### config.mk
export PLATFORM = asap7
export DESIGN_NAME = result_serializer
export DESIGN_NICKNAME = d
export VERILOG_FILES = /design/src/rtl/result_serializer.sv
export SDC_FILE = /design/constraint.sdc
export NUM_CORES = 1
export LEC_CHECK = 0
export BUFFER_PORTS_ARGS = -buffer_cell BUFx2_ASAP7_75t_R
export CORE_MARGIN = 1
export CORE_UTILIZATION = 60
export CORNER = TC
export CTS_BUF_LIST = BUFx2_ASAP7_75t_R BUFx4_ASAP7_75t_R BUFx8_ASAP7_75t_R
export CTS_CLUSTER_SIZE = 10
export DETAILED_ROUTE_END_ITERATION = 7
export PLACE_DENSITY = 0.81
export SLEW_MARGIN = 20
export SYNTH_ARGS = -nofsm -noshare
export SYNTH_HDL_FRONTEND = slang
export SYNTH_SLANG_ARGS = --single-unit
### constraint.sdc
# times in ps, capacitances in fF
create_clock -name clk -period 375 [get_ports clk]
set_input_delay 112.5 -clock clk [delete_from_list [all_inputs] [get_ports clk]]
set_output_delay 112.5 -clock clk [all_outputs]
set_load 1 [all_outputs]
### src/rtl/result_serializer.sv
// result_serializer: FIFO-buffered UART-style transmitter for result words.
// Each wr_req pushes one word into a DEPTH-entry FIFO. The transmitter pops
// one word whenever it is idle and sends it LSB first as
// START, DATA_W data bits, [PARITY], STOP. Each bit lasts BAUD_DIV clocks.
// Optional feature: define RESULT_SERIALIZER_PARITY_EN to insert an
// even-parity bit between the last data bit and the stop bit.
// tx_out and tx_busy are registered from the current state, so the line
// trails the FSM by one clock.
module result_serializer #(
    parameter int DATA_W   = 16,
    parameter int DEPTH    = 4,
    parameter int BAUD_DIV = 8
) (
    input  logic              clk,
    input  logic              rst,
    input  logic              wr_req,
    input  logic [DATA_W-1:0] wr_data,
    output logic              full,
    output logic              empty,
    output logic              overflow,
    output logic              tx_busy,
    output logic              tx_out
);

    localparam int PW  = (DEPTH > 1) ? $clog2(DEPTH) : 1;
    localparam int CW  = PW + 1;
    localparam int BCW = (BAUD_DIV > 1) ? $clog2(BAUD_DIV) : 1;
    localparam int DCW = (DATA_W > 1) ? $clog2(DATA_W) : 1;

    // Elaboration-time sanity checks on the parameters.
    if (DEPTH < 2 || (DEPTH & (DEPTH - 1)) != 0) begin : g_bad_depth
        $error("result_serializer: DEPTH must be a power of two >= 2");
    end
    if (BAUD_DIV < 2) begin : g_bad_baud
        $error("result_serializer: BAUD_DIV must be >= 2");
    end
    if (DATA_W < 2) begin : g_bad_width
        $error("result_serializer: DATA_W must be >= 2");
    end

    typedef enum logic [2:0] {
        IDLE,
        START,
        DATA,
        PARITY,
        STOP
    } state_t;

    // ------------------------------------------------------------------
    // FIFO
    // ------------------------------------------------------------------
    logic [DATA_W-1:0] mem [DEPTH];
    logic [PW-1:0]     wr_ptr;
    logic [PW-1:0]     rd_ptr;
    logic [CW-1:0]     count;

    state_t            state;
    logic              pop;
    logic              push;

    // Pop happens in any IDLE cycle that finds a word waiting; a push is
    // accepted if there is room now or a slot is being freed this cycle.
    assign pop  = (state == IDLE) && !empty;
    assign push = wr_req && (!full || pop);

    // Flags decoded straight from the registered occupancy count.
    assign full  = (count == CW'(DEPTH));
    assign empty = (count == '0);

    // Storage array; no reset needed, occupancy is tracked by count.
    always_ff @(posedge clk) begin
        if (push) mem[wr_ptr] <= wr_data;
    end

    // Pointers, occupancy count and the sticky overflow flag.
    always_ff @(posedge clk or posedge rst) begin
        if (rst) begin
            wr_ptr   <= '0;
            rd_ptr   <= '0;
            count    <= '0;
            overflow <= 1'b0;
        end else begin
            if (push) wr_ptr <= wr_ptr + 1'b1;
            if (pop)  rd_ptr <= rd_ptr + 1'b1;
            if (push && !pop)      count <= count + 1'b1;
            else if (pop && !push) count <= count - 1'b1;
            if (wr_req && full && !pop) overflow <= 1'b1;
        end
    end

    // ------------------------------------------------------------------
    // Transmitter
    // ------------------------------------------------------------------
    logic [DATA_W-1:0] shreg;
    logic [BCW-1:0]    baud;
    logic [DCW-1:0]    bitn;
    logic              baud_end;
    logic              line;
`ifdef RESULT_SERIALIZER_PARITY_EN
    logic              par;
`endif

    assign baud_end = (baud == BCW'(BAUD_DIV - 1));

    // Line level implied by the current state; registered into tx_out.
    always_comb begin
        line = 1'b1;
        case (state)
            IDLE:    line = 1'b1;
            START:   line = 1'b0;
            DATA:    line = shreg[0];
`ifdef RESULT_SERIALIZER_PARITY_EN
            PARITY:  line = par;
`endif
            STOP:    line = 1'b1;
            default: line = 1'b1;
        endcase
    end

    // Frame FSM: baud timing, bit counting, shifting and registered outputs.
    always_ff @(posedge clk or posedge rst) begin
        if (rst) begin
            state   <= IDLE;
            baud    <= '0;
            bitn    <= '0;
            shreg   <= '0;
`ifdef RESULT_SERIALIZER_PARITY_EN
            par     <= 1'b0;
`endif
            tx_out  <= 1'b1;
            tx_busy <= 1'b0;
        end else begin
            tx_out  <= line;
            tx_busy <= (state != IDLE);
            case (state)
                IDLE: begin
                    baud <= '0;
                    if (pop) begin
                        shreg <= mem[rd_ptr];
`ifdef RESULT_SERIALIZER_PARITY_EN
                        par   <= ^mem[rd_ptr];
`endif
                        state <= START;
                    end
                end
                START: begin
                    if (baud_end) begin
                        baud  <= '0;
                        bitn  <= '0;
                        state <= DATA;
                    end else begin
                        baud <= baud + 1'b1;
                    end
                end
                DATA: begin
                    if (baud_end) begin
                        baud  <= '0;
                        shreg <= {1'b0, shreg[DATA_W-1:1]};
                        if (bitn == DCW'(DATA_W - 1)) begin
`ifdef RESULT_SERIALIZER_PARITY_EN
                            state <= PARITY;
`else
                            state <= STOP;
`endif
                        end else begin
                            bitn <= bitn + 1'b1;
                        end
                    end else begin
                        baud <= baud + 1'b1;
                    end
                end
`ifdef RESULT_SERIALIZER_PARITY_EN
                PARITY: begin
                    if (baud_end) begin
                        baud  <= '0;
                        state <= STOP;
                    end else begin
                        baud <= baud + 1'b1;
                    end
                end
`endif
                STOP: begin
                    if (baud_end) begin
                        baud  <= '0;
                        state <= IDLE;
                    end else begin
                        baud <= baud + 1'b1;
                    end
                end
                default: begin
                    baud  <= '0;
                    state <= IDLE;
                end
            endcase
        end
    end

endmodule

---- Word level (Yosys, flattened, before mapping) ----
Memories as Yosys holds them, arrays and structs flattened.
Cells that the tools add are included.
storage, ports and cells
  register bits after elaboration ......... 36
  RAM bits ................................ 64
  bits of input ports ..................... 19
  output and inout port bits .............. 5
  word-level logic and storage cells ...... 70
  memories kept ........................... 1
operators by class
  add/sub/neg operators ................... 6
  equality and inequality tests ........... 12
  multiplexer cells ....................... 20
  reduce and logical (&&, ||, !) cells .... 21
memory list
  name  depth  bits a word  read ports  clocked after Yosys merged registers in  write ports  line  text
  mem   4      16           1           0                                        1            52    logic [DATA_W-1:0] mem [DEPTH];
operator list
  kind                 count
  $mux 16              2
  $pmux 16 s2          1
  $mux 3               9
  $mux 4               3
  $ne 2x2->1 const B   6
  $pmux 3 s4           1
  $eq 3x3->1 const B   3
  $pmux 4 s2           1
  $add 3x1->3 const B  2
  $logic_and 1x1->1    6
  $logic_not 3->1      2
  $reduce_bool 2->1    3
  $reduce_and 5->1     1
  $add 2x1->2 const B  2
  $add 4x1->4 const B  1
  $eq 4x4->1 const B   1
  $logic_not 1->1      4
  $reduce_and 4->1     1
  $eq 3x1->1 const B   1
  $eq 3x2->1 const B   1
  $reduce_and 3->1     1
  $reduce_bool 3->1    1
  $reduce_or 3->1      1
  $sub 3x1->3 const B  1
  other kinds (3)      4

---- Longest topological paths before layout ----
  depth in word-level cells ............... 9
  mapped depth ............................ 7
  mapped depth without buffers ............ 5

---- Least setup slack after synthesis ----
Ideal clock, no wire load.
  kind .................................... register to register
  start point ............................. register baud[0]
  end point ............................... register bitn[3]
  setup time .............................. 24.7 ps
  arrival ................................. 249.6 ps
  required time ........................... 350.3 ps
  path slack .............................. 100.7 ps
  stages on the path, launching flop included .. 7
  path buffers ............................ 2
  period minus slack after synthesis ...... 274.3 ps
  path through ............................ DFFASRHQNx1 > OR3x1 > BUFx6f > OR3x2 > BUFx6f > OR4x1 > AOI21x1
on the way
  word-level cells in the longest chain between the ends .. 3
  elaborated cells on any way between the ends .. 4
  classes of those cells .................. eq/ne: 3; reduce/logical: 1
RTL lines
  element                       line  text
  from (decl)                   95    logic [BCW-1:0] baud;
  from (signal assigned)        152   baud <= baud + 1'b1;
  from (signal assigned)        169   baud <= baud + 1'b1;
  from (signal assigned)        187   baud <= baud + 1'b1;
  $eq 3x3->1 *                  103   assign baud_end = (baud == BCW'(BAUD_DIV - 1));
  $ne 2x2->1 (no line)          --
  $reduce_and 4->1 (no line) *  --
  to (signal assigned)          166   bitn <= bitn + 1'b1;
  to (decl)                     96    logic [DCW-1:0] bitn;
Every way passes the cells marked *; elsewhere a longest branch is shown, timed or not.
A chain may end at the register's enable or synchronous reset.

---- Final worst setup path ----
  start point ............................. register count[2]
  end point ............................... output port empty
on the way
  word-level cells in the longest chain between the ends .. 1
RTL lines
  element                 line  text
  from (decl)             55    logic [CW-1:0] count;
  from (signal assigned)  85    if (push && !pop) count <= count + 1'b1;
  from (signal assigned)  86    else if (pop && !push) count <= count - 1'b1;
  $logic_not 3->1         68    assign empty = (count == '0);
  to (decl)               19    output logic empty,
No other way between the ends.

==> results.rst <==
.. list-table::
   :header-rows: 1

   * - Metric
     - Value
   * - Outcome
     - finished clean
   * - Max Fanout on Critical Path
     - 7
   * - Via count of the first global-routing pass
     - 4389
   * - Setup tns final
     - 0 ps
   * - Clk slew on worst S/H paths
     - 28 ps
   * - LEAKAGE
     - 59.8 nW
   * - Post-Syn Instances
     - 547
   * - Ratio of total power to cell area
     - 14400 mW/mm²
   * - Highest-count cells in the layout ignoring fill and taps
     - INVx1_ASAP7_75t_R (94), AND3x1_ASAP7_75t_R (83), AO21x1_ASAP7_75t_R (77)
   * - Count of unresolved DRC violations after routing
     - 0
   * - Pins over their slew limit
     - 0
   * - Starting utilization of the core area
     - 62.1%
   * - Synthesized area per cell
     - 0.129 µm²
   * - Finished Core Util
     - 66.3%
   * - Syn Std Cell Area
     - 70.7 µm²
   * - Worst-skew pair later-pin latency
     - 68 ps
   * - Min Clock Period, post-route
     - 355 ps
   * - Post-CTS setup buffer count
     - 0
   * - Most common cell after layout, fill and taps aside
     - INVx1_ASAP7_75t_R
   * - Count of different cell masters after synthesis
     - 33
   * - Total Die Area
     - 165 µm²
   * - Measured slew at the worst slew-check pin
     - 137 ps
   * - Maximum clock frequency
     - 2820 MHz
   * - Total wirelength of the detailed-routed design
     - 1.23 mm
   * - Final setup violation count
     - 0
   * - Ratio of cells with drive above 1 in the final layout
     - 21.5%
   * - Pin count of the biggest net entering global routing
     - 67
   * - Number of resized instances in the post-cts repair step
     - 0
   * - Overflow left after global routing
     - 0
   * - Number of routed nets with antenna violations
     - 0
   * - Peak ir drop on the vdd network
     - 0.00664 V
   * - CTS tree
     - built
   * - WL per Instance
     - 1.83 µm
   * - Endpoint class of the critical path
     - output pin
   * - Max Cap Violations
     - 0
   * - Worst clock skew
     - 5.59 ps
   * - Sequential element share of the synthesized area
     - 45.7%
   * - Flip-flop and latch count after synthesis
     - 100
   * - Number of top-level pins
     - 24
   * - Classification of the worst setup path
     - reg -> out
   * - Clock Tree Buf Depth
     - 2
   * - Gpl congestion
     - 0.516
   * - H-tree depth
     - 3
   * - Initial DRT Pass Iterations
     - 4
   * - Growth of design area from synthesis to finish
     - 6.66%
   * - Root buffer selected by CTS
     - BUFx4_ASAP7_75t_R
   * - Total half-perimeter wirelength after legalization and detailed placement
     - 798 µm
   * - Min-delay worst type
     - reg -> reg
   * - Fill cell total of the finished layout
     - 591
   * - Final Cycle Share
     - 94.5%
   * - Endpoints failing hold
     - 0
   * - Worst max-slew margin expressed relative to the limit
     - 57.2%
   * - Area of the core region
     - 114 µm²
   * - Global-route usage over all layers
     - 9.37%
   * - Synth warn
     - 1
   * - Total of buffers placed on input and output ports
     - 23
   * - Unrepaired setup endpoints after global routing
     - false
   * - Startpoint class of the critical path
     - register
   * - Cell row count
     - 39
   * - Signal arrival time at the worst endpoint
     - 242 ps
   * - Post-detailed-route via-to-cell ratio
     - 7.05
   * - TritonCTS Buffers
     - 9
   * - Total number of clock tree sinks
     - 100
   * - Violation count after the first detailed-route iteration
     - 152
   * - Routed via count
     - 4735
   * - Antenna diode count
     - 0
   * - Number of nets in the final layout
     - 608
   * - Global-route wire length before repair
     - 2.01 mm
   * - CTS Hold Buffers Added
     - 0
   * - CP Data Required Time
     - 263 ps
   * - Die Y
     - 12.9 µm
   * - Die outline width
     - 12.9 µm
stage by stage:
step / power [W] / setup slack, ps / instance area, µm² / instances / hold slack [ps]
5_1_grt: 0.00112 / 13.1 / 75.4 / 672 / 63.4
2_1_floorplan: 0.000890 / 101 / 72.2 / 582 / 60.9
6_report: 0.00108 / 20.5 / 75.4 / 672 / 62.2
4_1_cts: 0.00108 / 20.3 / 75.4 / 672 / 61.9
3_3_place_gp: 0.000921 / 60.5 / 73.8 / 656 / 62.9
3_5_place_dp: 0.000930 / 57.8 / 73.8 / 656 / 63.3
path summary, 6_finish.rpt:
kind | slack (ps) | depth (start not counted) | startpoint | end
max | 20 | 2 | count[2] | empty
min in group asynchronous | 67 | 3 | rst | overflow
max in group asynchronous | 263 | 3 | rst | tx_out
min reg2reg | 62 | 1 | bitn[3] | bitn[3]
min | 62 | 1 | bitn[3] | bitn[3]
max reg2reg | 53 | 5 | state[2] | mem[0][3]
per-layer routing:
layer | track usage, % | vias up | part of all wire, % | wire length (µm)
M1 | - | 1867 | - | -
M2 | 20.9 | 2596 | 37 | 459
M3 | 19.8 | 250 | 52 | 642
M4 | 3.00 | 22 | 8.3 | 102
M5 | 2.00 | 0 | 2.0 | 24
M6 | 0 | 0 | 0 | 0
M7 | 0 | - | 0 | 0
cells by family after synthesis:
logic type             after synthesis  synth area share [%]
XOR/XNOR                             6                  1.36
AO/OA/AOI/OAI                      152                  22.3
AND/OR/NAND/NOR                    159                  20.2
buffers and inverters              129                  10.4
other                                1                0.0619
flip-flops                         100                  45.7
sequential cells by signal (all words and copies together) (netlist names):
name      flops
tx_out        1
baud          3
rd_ptr        2
overflow      1
state         3
tx_busy       1
count         3
wr_ptr        2
shreg        16
bitn          4
mem          64
critical path, stage by stage (launching register included):
cell and delay, ps:
DFFASRHQNx1_ASAP7_75t_R 91, AND3x1_ASAP7_75t_R 55, BUFx2_ASAP7_75t_R 29
Yosys cell counts:
cell	n	share of area [%]
AO22x1_ASAP7_75t_R	1	0.19
AND4x2_ASAP7_75t_R	1	0.17
AO21x1_ASAP7_75t_R	77	9.5
AO221x1_ASAP7_75t_R	6	1.2
OA31x2_ASAP7_75t_R	1	0.31
DFFHQNx1_ASAP7_75t_R	64	26
OA21x2_ASAP7_75t_R	2	0.29
BUFx2_ASAP7_75t_R	20	2.1
AOI21x1_ASAP7_75t_R	3	0.50
XOR2x2_ASAP7_75t_R	1	0.23
NOR3x1_ASAP7_75t_R	2	0.45
BUFx6f_ASAP7_75t_R	8	1.7
AO21x2_ASAP7_75t_R	30	4.3
OR3x2_ASAP7_75t_R	1	0.14
INVx1_ASAP7_75t_R	94	5.8
AOI211x1_ASAP7_75t_R	1	0.25
OR2x2_ASAP7_75t_R	2	0.25
BUFx3_ASAP7_75t_R	6	0.74
NOR2x1_ASAP7_75t_R	24	3.0
NAND2x1_ASAP7_75t_R	26	3.2
XNOR2x2_ASAP7_75t_R	5	1.1
OR2x6_ASAP7_75t_R	1	0.25
AND2x2_ASAP7_75t_R	9	1.1
DFFASRHQNx1_ASAP7_75t_R	36	19
INVx2_ASAP7_75t_R	1	0.083
AO221x2_ASAP7_75t_R	9	2.0
TIEHIx1_ASAP7_75t_R	1	0.062
OAI21x1_ASAP7_75t_R	4	0.66
OR3x1_ASAP7_75t_R	5	0.62
AND3x1_ASAP7_75t_R	83	10
OA211x2_ASAP7_75t_R	18	3.0
OR4x1_ASAP7_75t_R	4	0.58
AND3x2_ASAP7_75t_R	1	0.14
area by class of cell:
| class | instances | area, µm² | area share (%) |
|---|---|---|---|
| flip-flops and latches | 100 | 32.3 | 42.9 |
| tie cells | 36 | 1.57 | 2.09 |
| inverters | 95 | 4.17 | 5.53 |
| clock buffers | 11 | 1.06 | 1.41 |
| well taps | 78 | 2.27 | 3.02 |
| repair buffers | 30 | 2.52 | 3.35 |
| clock inverters | 5 | 0.467 | 0.619 |
| multi-input cells | 317 | 31.0 | 41.1 |
where the power goes:
part / leakage (nW) / switching, W / internal [W]
logic: 37.7 / 0.000192 / 0.000196
clock network: 1.77 / 0.000109 / 0.0000560
registers: 20.3 / 0.0000624 / 0.000469
total: 59.8 / 0.000363 / 0.000721
(Power assumes the default switching activity.)
